===== config.mk =====
export PLATFORM = ihp-sg13g2
export DESIGN_NAME = fp_divider32_seq_flat
export DESIGN_NICKNAME = d
export VERILOG_FILES = /design/src/rtl/fp_divider32_seq_if.sv /design/src/rtl/fp_divider32_seq.sv /design/src/flat_wrapper.sv
export SDC_FILE = /design/constraint.sdc
export NUM_CORES = 1
export LEC_CHECK = 0
export BUFFER_PORTS_ARGS = -buffer_cell sg13g2_buf_2
export CORE_MARGIN = 25
export CORE_UTILIZATION = 50
export CTS_CLUSTER_SIZE = 8
export DETAILED_ROUTE_END_ITERATION = 16
export PLACE_DENSITY_LB_ADDON = 0.2
export SETUP_SLACK_MARGIN = 0.05
export SLEW_MARGIN = 10
export SYNTH_ARGS = -nofsm -noshare
export SYNTH_HDL_FRONTEND = slang
export SYNTH_SLANG_ARGS = --single-unit

===== constraint.sdc =====
create_clock -name clk -period 2.6 [get_ports clk]
set_input_delay 0.26 -clock clk [delete_from_list [all_inputs] [get_ports clk]]
set_output_delay 0.26 -clock clk [all_outputs]
set_load 0.02 [all_outputs]

===== src/rtl/fp_divider32_seq_if.sv =====
// Operand/result handshake bundle for the sequential FP divider.
interface fp_divider32_seq_if;
  logic        in_valid;
  logic        in_ready;
  logic [31:0] in_a;
  logic [31:0] in_b;
  logic        out_valid;
  logic        out_ready;
  logic [31:0] out_data;

  // Producer/consumer side (drives operands, accepts results)
  modport master (
    output in_valid, in_a, in_b, out_ready,
    input  in_ready, out_valid, out_data
  );

  // Divider side
  modport slave (
    input  in_valid, in_a, in_b, out_ready,
    output in_ready, out_valid, out_data
  );
endinterface


===== src/rtl/fp_divider32_seq.sv =====
// Sequential binary32 divider: one restoring quotient bit per clock, then a
// single normalize/round cycle. Number handling mirrors multiplier32: implicit
// leading one, no special cases, 8-bit wrapping exponent.
module fp_divider32_seq #(
  parameter int unsigned EXP_BIAS = 127,
  parameter int unsigned Q_BITS   = 26
) (
  input logic                clk,
  input logic                rst_n,
  fp_divider32_seq_if.slave  bus
);

  localparam int unsigned EXP_W  = 8;
  localparam int unsigned MANT_W = 23;
  localparam int unsigned DIV_W  = MANT_W + 1;
  localparam int unsigned REM_W  = MANT_W + 2;
  localparam int unsigned CNT_W  = 5;
  localparam int unsigned DATA_W = 32;

  typedef enum logic [1:0] {
    IDLE   = 2'd0,
    DIVIDE = 2'd1,
    ROUND  = 2'd2,
    DONE   = 2'd3
  } state_t;

  state_t              state, state_next;
  logic                sign, sign_next;
  logic [EXP_W-1:0]    exp_tmp, exp_tmp_next;
  logic [REM_W-1:0]    rem, rem_next;
  logic [DIV_W-1:0]    div, div_next;
  logic [Q_BITS-1:0]   q, q_next;
  logic [CNT_W-1:0]    cnt, cnt_next;
  logic                in_rdy, in_rdy_next;
  logic                out_vld, out_vld_next;
  logic [DATA_W-1:0]   result, result_next;

  // Divide-step and rounding helpers
  logic                ge_c;
  logic [REM_W-1:0]    diff_c;
  logic [MANT_W-1:0]   mant_pre_c;
  logic [MANT_W-1:0]   mant_rnd_c;
  logic                rbit_c;
  logic [EXP_W-1:0]    exp_out_c;

  assign bus.in_ready  = in_rdy;
  assign bus.out_valid = out_vld;
  assign bus.out_data  = result;

  // State register
  always_ff @(posedge clk or negedge rst_n) begin
    if (!rst_n) begin
      state <= IDLE;
    end else begin
      state <= state_next;
    end
  end

  // Datapath and output registers
  always_ff @(posedge clk or negedge rst_n) begin
    if (!rst_n) begin
      sign    <= 1'b0;
      exp_tmp <= '0;
      rem     <= '0;
      div     <= '0;
      q       <= '0;
      cnt     <= '0;
      in_rdy  <= 1'b1;
      out_vld <= 1'b0;
      result  <= '0;
    end else begin
      sign    <= sign_next;
      exp_tmp <= exp_tmp_next;
      rem     <= rem_next;
      div     <= div_next;
      q       <= q_next;
      cnt     <= cnt_next;
      in_rdy  <= in_rdy_next;
      out_vld <= out_vld_next;
      result  <= result_next;
    end
  end

  // Restoring step and round/normalize arithmetic
  always_comb begin
    diff_c = rem - REM_W'({1'b0, div});
    ge_c   = (rem >= REM_W'({1'b0, div}));
    if (q[Q_BITS-1]) begin
      mant_pre_c = q[Q_BITS-2:2];
      rbit_c     = q[1];
      exp_out_c  = exp_tmp + EXP_W'(EXP_BIAS);
    end else begin
      mant_pre_c = q[Q_BITS-3:1];
      rbit_c     = q[0];
      exp_out_c  = exp_tmp + EXP_W'(EXP_BIAS - 1);
    end
    // Carry out of the mantissa is dropped, exponent left alone
    mant_rnd_c = mant_pre_c + MANT_W'(rbit_c);
  end

  // Next-state and register-next logic
  always_comb begin
    state_next   = state;
    sign_next    = sign;
    exp_tmp_next = exp_tmp;
    rem_next     = rem;
    div_next     = div;
    q_next       = q;
    cnt_next     = cnt;
    result_next  = result;

    unique case (state)
      IDLE: begin
        if (bus.in_valid) begin
          sign_next    = bus.in_a[31] ^ bus.in_b[31];
          exp_tmp_next = bus.in_a[30:23] - bus.in_b[30:23];
          rem_next     = {1'b0, 1'b1, bus.in_a[22:0]};
          div_next     = {1'b1, bus.in_b[22:0]};
          q_next       = '0;
          cnt_next     = CNT_W'(Q_BITS - 1);
          state_next   = DIVIDE;
        end
      end
      DIVIDE: begin
        // Quotient bits arrive MSB first, so shift them in from the right
        q_next   = {q[Q_BITS-2:0], ge_c};
        rem_next = (ge_c ? diff_c : rem) << 1;
        cnt_next = cnt - CNT_W'(1);
        if (cnt == '0) begin
          state_next = ROUND;
        end
      end
      ROUND: begin
        result_next = {sign, exp_out_c, mant_rnd_c};
        state_next  = DONE;
      end
      DONE: begin
        if (bus.out_ready) begin
          state_next = IDLE;
        end
      end
      default: state_next = IDLE;
    endcase

    in_rdy_next  = (state_next == IDLE);
    out_vld_next = (state_next == DONE);
  end

endmodule


===== src/flat_wrapper.sv =====
// flat-port wrapper written by rule: the top's interface ports become plain ports
module fp_divider32_seq_flat 
#(
  parameter int unsigned EXP_BIAS = 127,
  parameter int unsigned Q_BITS   = 26
)
  (clk, rst_n, bus_in_valid, bus_in_a, bus_in_b, bus_out_ready, bus_in_ready, bus_out_valid, bus_out_data);
  fp_divider32_seq_if bus_i ();
  input logic clk;
  input logic rst_n;
  input wire logic [$bits(bus_i.in_valid)-1:0] bus_in_valid;
  input wire logic [$bits(bus_i.in_a)-1:0] bus_in_a;
  input wire logic [$bits(bus_i.in_b)-1:0] bus_in_b;
  input wire logic [$bits(bus_i.out_ready)-1:0] bus_out_ready;
  output wire logic [$bits(bus_i.in_ready)-1:0] bus_in_ready;
  output wire logic [$bits(bus_i.out_valid)-1:0] bus_out_valid;
  output wire logic [$bits(bus_i.out_data)-1:0] bus_out_data;
  assign bus_i.in_valid = bus_in_valid;
  assign bus_i.in_a = bus_in_a;
  assign bus_i.in_b = bus_in_b;
  assign bus_i.out_ready = bus_out_ready;
  assign bus_in_ready = bus_i.in_ready;
  assign bus_out_valid = bus_i.out_valid;
  assign bus_out_data = bus_i.out_data;
  fp_divider32_seq #(.EXP_BIAS(EXP_BIAS), .Q_BITS(Q_BITS)) u_core (.clk(clk), .rst_n(rst_n), .bus(bus_i));
endmodule

==> qor.tcl, run 1 <==
set qor(status) {complete, but fails checks}
set qor(violations) {fanout limit}
set qor(ir_worst_vdd_mv) 12.2
set qor(antenna_cells_inserted) 0
set qor(cp_max_fo) 6
set qor(unrepaired_setup_endpoints_after_global_routing) {no}
set qor(worst_ep_arrival_time_ns) 2.46
set qor(fp.coreArea_um2) 28300
set qor(worst_slew_margin_rel_pct) 87.7
set qor(synth.yosys.seq_area_share_pct) 42.1
set qor(drc) 0
set qor(power_switching_mw) 3.37
set qor(mappedNetlistNets) 1052
set qor(syn_inst) 984
set qor(ctsLongestPathBuffers) 3
set qor(max_capacitance_violation_total) 0
set qor(cts.reportedPaths.clkPinSlew_ns) 0.02
set qor(detailedRoute.firstIterationViolations) 359
set qor(pin_count) 102
set qor(regToRegStartpoint) {u_core.rem[10]}
set qor(worst_hold_class) {in2reg}
set qor(cp-end-kind) {register}
set qor(place.port_buffers) 101
set qor(final-instance-count-excl-fill) 1125
set qor(finClkSkew_ns) 0.0138
set qor(count_of_endpoints_failing_setup_in_the_final_report) 0
set qor(routed_via_density) 6.27
set qor(die-area_um2) 48600
set qor(synth.cells.most_frequent) {sg13g2_dfrbpq_1 (125), sg13g2_o21ai_1 (102), sg13g2_nand2_1 (93), sg13g2_buf_1 (69), sg13g2_inv_1 (63)}
set qor(area.growth.synth_to_final_pct) 15.3
set qor(post_cts_resized) 0
set qor(ant_nets) 0
set qor(power_switching_share_pct) 31.9
set qor(cts_hold_repair.buffers) 0
set qor(leakage_nw) 825
set qor(die_y_um) 221
set qor(cts_tree) {done}
set qor(post_synth.cell_area_avg_um2) 14.8
set qor(clk_root_buffer_cell) {sg13g2_buf_8}
set qor(antenna_found_initial) 0
set qor(wire_per_inst_um) 25.0
set qor(worst-setup-path-type) {reg2reg}
set qor(p_per_area_nw_per_um2) 631
set qor(vias_in_the_first_global_route) 7235
set qor(well_tap_count) 0
set qor(dp.final_hpwl_um) 21800
set qor(top_post_synthesis_cells_by_area) {sg13g2_dfrbpq_1 (42%), sg13g2_o21ai_1 (6.4%), sg13g2_xnor2_1 (5.1%), sg13g2_nand2_1 (4.6%), sg13g2_a22oi_1 (4.6%)}
set qor(clkSinkCount) 125
set qor(grt_overflow_total) 0
set qor(routabilityCongestion) 0.509
set qor(cell_area_after_synthesis_um2) 14500
set qor(via_count) 7050
set qor(insertion_delay_ns) 0.37
set qor(setup_fix_bufs_post_cts) 0
set qor(post-route-period-util_pct) 86.3
set qor(layout-drive-gt1-share_pct) 15.1
set qor(fin_ws_ns) 0.357
set qor(combinationalPowerShare_pct) 35.7
set qor(yosys.cell_count.top_type) {sg13g2_dfrbpq_1}
set qor(fp.dieW_um) 221
set qor(synth_largest_area_cell) {sg13g2_dfrbpq_1}
set qor(yosys.area.top_type_share_pct) 42.1
set qor(synth-seq-cells) 125
set qor(initial_core_util_pct) 51.4
set qor(yosysWarningCount) 1
set qor(cts_made_buffers) 49
set qor(seq_power_share_pct) 40.2
set qor(setup_tns_ns) 0
set qor(power.internal_mw) 7.20
set qor(fanout_violations) 1
set qor(post_place_worst_slack_ns) 0.396
set qor(rows) 44
set qor(worst_margin_pin_slew_ns) 0.307
set qor(crit_path_start_kind) {register}
set qor(power.clock.fraction_pct) 24.1
set qor(final_hold_viol_count) 0
set qor(worst_min_delay_path_startpoint) {bus_in_b[17]}
set qor(grt_first_pass_wirelength_um) 45200
set qor(netlist-cell-type-count) 38
set qor(design.final.nets) 1192
set qor(startpoint) {u_core.rem[10]}
set qor(routed_wl_um) 28100
set qor(detailedRoute.firstPassIterationCount) 5
set qor(timing_max_transition_violations_final) 0
set qor(cts-htree-levels) 5
set qor(crit_required_ns) 2.82
set qor(post-route-min-period_ns) 2.24
set qor(max_clock_freq_ghz) 0.446
set qor(combined_global_route_utilization_of_all_metal_layers_pct) 7.82
set qor(grt_max_degree) 17
set qor(placed_cells) 1073
set qor(yosys_most_used_dff) {sg13g2_dfrbpq_1}
final cells by class:
class | instances | area, um2
Fill cell | 1521 | 11500
Multi-Input combinational cell | 697 | 7220
Sequential cell | 125 | 6120
Timing Repair Buffer | 186 | 1540
Clock buffer | 49 | 1500
Inverter | 65 | 357
Clock inverter | 3 | 16.3
power by group through the flow:
stage | combinational [mW] | sequential [mW] | clock [mW]
finish | 3.77 | 4.25 | 2.55
global route | 4.23 | 4.34 | 2.67
CTS | 3.77 | 4.24 | 2.58
detailed placement | 3.75 | 4.25 | 0
global placement | 3.70 | 4.25 | 0
floorplan | 3.26 | 4.00 | 0
layer usage:
metal   track usage [%]  wire (um)  part of all wire (%)
Metal4                0        787                   2.8
Metal2             19.5      15100                    54
Metal3             12.5      12100                    43
Metal5                0         78                  0.28
sequential cells by signal, indices dropped and copies added, names as in the netlist:
signal	cells
u_core.bus.in_ready	1
u_core.bus.out_data	32
u_core.bus.out_valid	1
u_core.cnt	5
u_core.div	24
u_core.exp_tmp	8
u_core.q	26
u_core.rem	25
u_core.sign	1
u_core.state	2
cells by family (layout without fill, tap and decap cells):
group	Yosys count	after routing	synth area share, %
buffers and inverters	162	303	8.21
flip-flops	125	125	42.1
AND/OR/NAND/NOR	344	344	21.5
AO/OA/AOI/OAI	261	261	18.3
multiplexers	26	26	3.25
XOR/XNOR	66	66	6.59
path summary, 6_finish.rpt:
kind                            cells after the start  slack [ns]               to
worst max-delay path                               12        0.36    u_core.rem[9]
worst min-delay path                                3        0.05   u_core.div[17]
worst max register to register                     12        0.36    u_core.rem[9]
worst min register to register                      2        0.28      u_core.sign
max in group asynchronous                           4        1.74   u_core.rem[13]
min in group asynchronous                           1        0.14  u_core.state[1]
metrics by stage:
stage | total power [mW] | instance area, um2 | hold WS (ns) | util [%]
floorplan | 7.26 | 14500 | 0.262 | -
detailed placement | 8.00 | 15200 | 0.276 | 53.9
global route | 11.2 | 16800 | 0.00358 | 59.3
global placement | 7.95 | 15200 | 0.271 | 53.9
CTS | 10.6 | 16800 | 0.0255 | 59.3
finish | 10.6 | 16800 | 0.0471 | 59.3
worst max-delay path: stages, from the launching register on:
cell and delay (ns):
sg13g2_dfrbpq_1 0.21, sg13g2_nand2b_1 0.14, sg13g2_a21oi_2 0.09, sg13g2_o21ai_1 0.25
sg13g2_nand4_1 0.29, sg13g2_a21o_2 0.23, sg13g2_nand3_1 0.08, sg13g2_a221oi_1 0.11
sg13g2_buf_1 0.15, sg13g2_buf_1 0.16, sg13g2_nor3_1 0.16, sg13g2_xnor2_1 0.10
sg13g2_a221oi_1 0.14
cell usage in the layout, fill, tap and decap left out:
master	n
sg13g2_buf_1	81
sg13g2_and4_1	8
sg13g2_or4_1	8
sg13g2_nor2b_1	26
sg13g2_or2_1	6
sg13g2_a21oi_1	55
sg13g2_and3_1	4
sg13g2_nand2b_2	2
sg13g2_nand2_1	93
sg13g2_nor2_1	41
sg13g2_nand3b_1	8
sg13g2_a221oi_1	14
sg13g2_nor3_2	2
sg13g2_or2_2	1
sg13g2_xor2_1	15
sg13g2_a21o_2	1
sg13g2_nand3_1	25
sg13g2_a21oi_2	4
sg13g2_xnor2_1	51
sg13g2_mux2_1	26
sg13g2_inv_2	2
sg13g2_buf_2	105
sg13g2_a21o_1	24
sg13g2_nand4_1	16
sg13g2_and2_1	22
sg13g2_nor3_1	33
sg13g2_dfrbpq_1	125
sg13g2_nor4_2	1
sg13g2_nor4_1	11
sg13g2_nand2b_1	30
sg13g2_buf_8	33
sg13g2_inv_1	66
sg13g2_and3_2	1
sg13g2_nor2b_2	2
sg13g2_o21ai_1	102
sg13g2_buf_16	16
sg13g2_a22oi_1	61
sg13g2_or3_1	4
No activity file was read; power rests on OpenSTA's default activity.
==> run 2: changes to the inputs <==
Clock period 2.6 ns to 2.4 ns, I/O delays scaled along.
==> qor.tcl, run 2 (synthesis results as in run 1) <==
set qor(status) {complete, but fails checks}
set qor(violations) {fanout limit}
set qor(cts_tree) {done}
set qor(crit_path_start_kind) {register}
set qor(rows) 44
set qor(fanout_violations) 1
set qor(count_of_endpoints_failing_setup_in_the_final_report) 0
set qor(place.port_buffers) 101
set qor(drc) 0
set qor(routabilityCongestion) 0.515
set qor(fp.dieW_um) 221
set qor(cp_max_fo) 8
set qor(leakage_nw) 821
set qor(final_cell_mix) {sg13g2_dfrbpq_1 (125), sg13g2_buf_2 (109), sg13g2_o21ai_1 (102)}
set qor(max_reg_flops) 32
set qor(worst_margin_pin_slew_ns) 0.495
set qor(via_count) 7097
set qor(insertion_delay_ns) 0.37
set qor(maxUsedRoutingLayer) {Metal5}
set qor(grt_max_degree) 17
set qor(worst-setup-path-type) {reg2reg}
set qor(most_frequent_cell_on_critical_path) {sg13g2_a221oi_1}
set qor(cp_slowest_cell) {sg13g2_or4_1}
set qor(routed_wl_um) 28000
set qor(mostFrequentLayoutCell) {sg13g2_dfrbpq_1}
set qor(detailedRoute.firstPassIterationCount) 5
set qor(crit_chain) {nor2b_2, a221oi_1, a221oi_1, buf_2, buf_1, nor3_1, nor4_1, or4_1, a21o_1, a221oi_1, nor3_1, a22oi_1, nand4_1}
set qor(ctsLongestPathBuffers) 3
set qor(cts.reportedPaths.clkPinSlew_ns) 0.02
set qor(fp.coreArea_um2) 28300
set qor(p_per_area_nw_per_um2) 683
set qor(ant_nets) 0
set qor(cts_made_buffers) 49
set qor(vias_in_the_first_global_route) 7156
set qor(pin_count) 102
set qor(initial_core_util_pct) 51.4
set qor(worst_hold_class) {in2reg}
set qor(ir_worst_vdd_mv) 12.2
set qor(die-area_um2) 48600
set qor(layout-drive-gt1-share_pct) 15.6
set qor(area.growth.synth_to_final_pct) 15.8
set qor(well_tap_count) 0
set qor(routed_via_density) 6.29
set qor(die_y_um) 221
set qor(finClkSkew_ns) 0.0131
set qor(routed-wl-metal3_um) 12000
set qor(worst_ep_arrival_time_ns) 2.34
set qor(dp.final_hpwl_um) 21600
set qor(clkSinkCount) 125
set qor(drt-metal2-wl_um) 15300
set qor(worst_slew_margin_rel_pct) 80.3
set qor(antenna_found_initial) 0
set qor(combined_global_route_utilization_of_all_metal_layers_pct) 7.69
set qor(max_capacitance_violation_total) 0
set qor(clk_root_buffer_cell) {sg13g2_buf_8}
set qor(unrepaired_setup_endpoints_after_global_routing) {no}
set qor(cts-htree-levels) 5
set qor(grt_first_pass_wirelength_um) 44300
set qor(cp-end-kind) {register}
set qor(routed-wl-metal4_um) 630
set qor(design.final.nets) 1196
set qor(timing_max_transition_violations_final) 0
set qor(post-route-period-util_pct) 87.9
set qor(post-route-min-period_ns) 2.11
set qor(detailedRoute.firstIterationViolations) 275
set qor(critical_path.max_stage_delay_ns) 0.26
set qor(grt_overflow_total) 0
set qor(antenna_cells_inserted) 0
set qor(wire_per_inst_um) 24.8
set qor(final_hold_viol_count) 0
set qor(max_clock_freq_ghz) 0.474
set qor(setup_tns_ns) 0
set qor(crit_required_ns) 2.63
set qor(report.power.total_mw) 11.5
[run 2: final timing paths]
check | from | endpoint | slack (ns) | cells past startpoint
min in group asynchronous | rst_n | u_core.rem[21] | 0.25 | 2
worst max-delay path | u_core.div[0] | u_core.rem[13] | 0.29 | 13
max in group asynchronous | rst_n | u_core.bus.out_data[0] | 1.57 | 4
worst max register to register | u_core.div[0] | u_core.rem[13] | 0.29 | 13
worst min register to register | u_core.bus.out_data[12] | u_core.bus.out_data[12] | 0.28 | 2
worst min-delay path | bus_in_b[11] | u_core.div[11] | 0.04 | 3
[run 2: metrics by stage]
step	instances	setup slack (ns)	utilization, %	hold WS (ns)	cell area, um2
finish	1129	0.291	59.6	0.0388	16800
detailed placement	1072	0.223	54.0	0.277	15300
floorplan	984	0.540	-	0.262	14500
CTS	1124	0.210	59.4	0.00979	16800
global placement	1072	0.338	54.0	0.271	15300
global route	1129	0.0625	59.6	0.0132	16800
[run 2: layer usage]
| metal | up-vias | GRT usage (%) |
|---|---|---|
| Metal2 | 3167 | 19.0 |
| Metal3 | 145 | 12.4 |
| Metal1 | 3781 | - |
| Metal4 | 4 | 0.0272 |
| Metal5 | - | 0 |
[run 2: cell type report]
cell class	instances	area, um2
Multi-Input combinational cell	697	7220
Clock inverter	3	16.3
Sequential cell	125	6120
Timing Repair Buffer	190	1620
Clock buffer	49	1500
Inverter	65	357
Fill cell	1533	11400
[run 2: power by group]
| group | internal (mW) | total, mW | switching, mW |
|---|---|---|---|
| clock | 1.98 | 2.75 | 0.778 |
| combinational | 1.86 | 4.14 | 2.28 |
| sequential | 4.01 | 4.60 | 0.592 |
| total | 7.85 | 11.5 | 3.65 |
[run 2: what timing repair did]
item                                    CTS  global route
setup buffers                             0             4
hold endpoints to repair                  0             1
hold buffers                              0             1
gates resized for setup                   0             1
endpoints found under the setup margin    0             2
[run 2: critical path: cells and delay by family (launching register included)]
kind,cells,cell delay [ns]
AO/OA/AOI/OAI,5,0.68
buffers and inverters,2,0.26
flip-flops,1,0.18
AND/OR/NAND/NOR,6,0.85
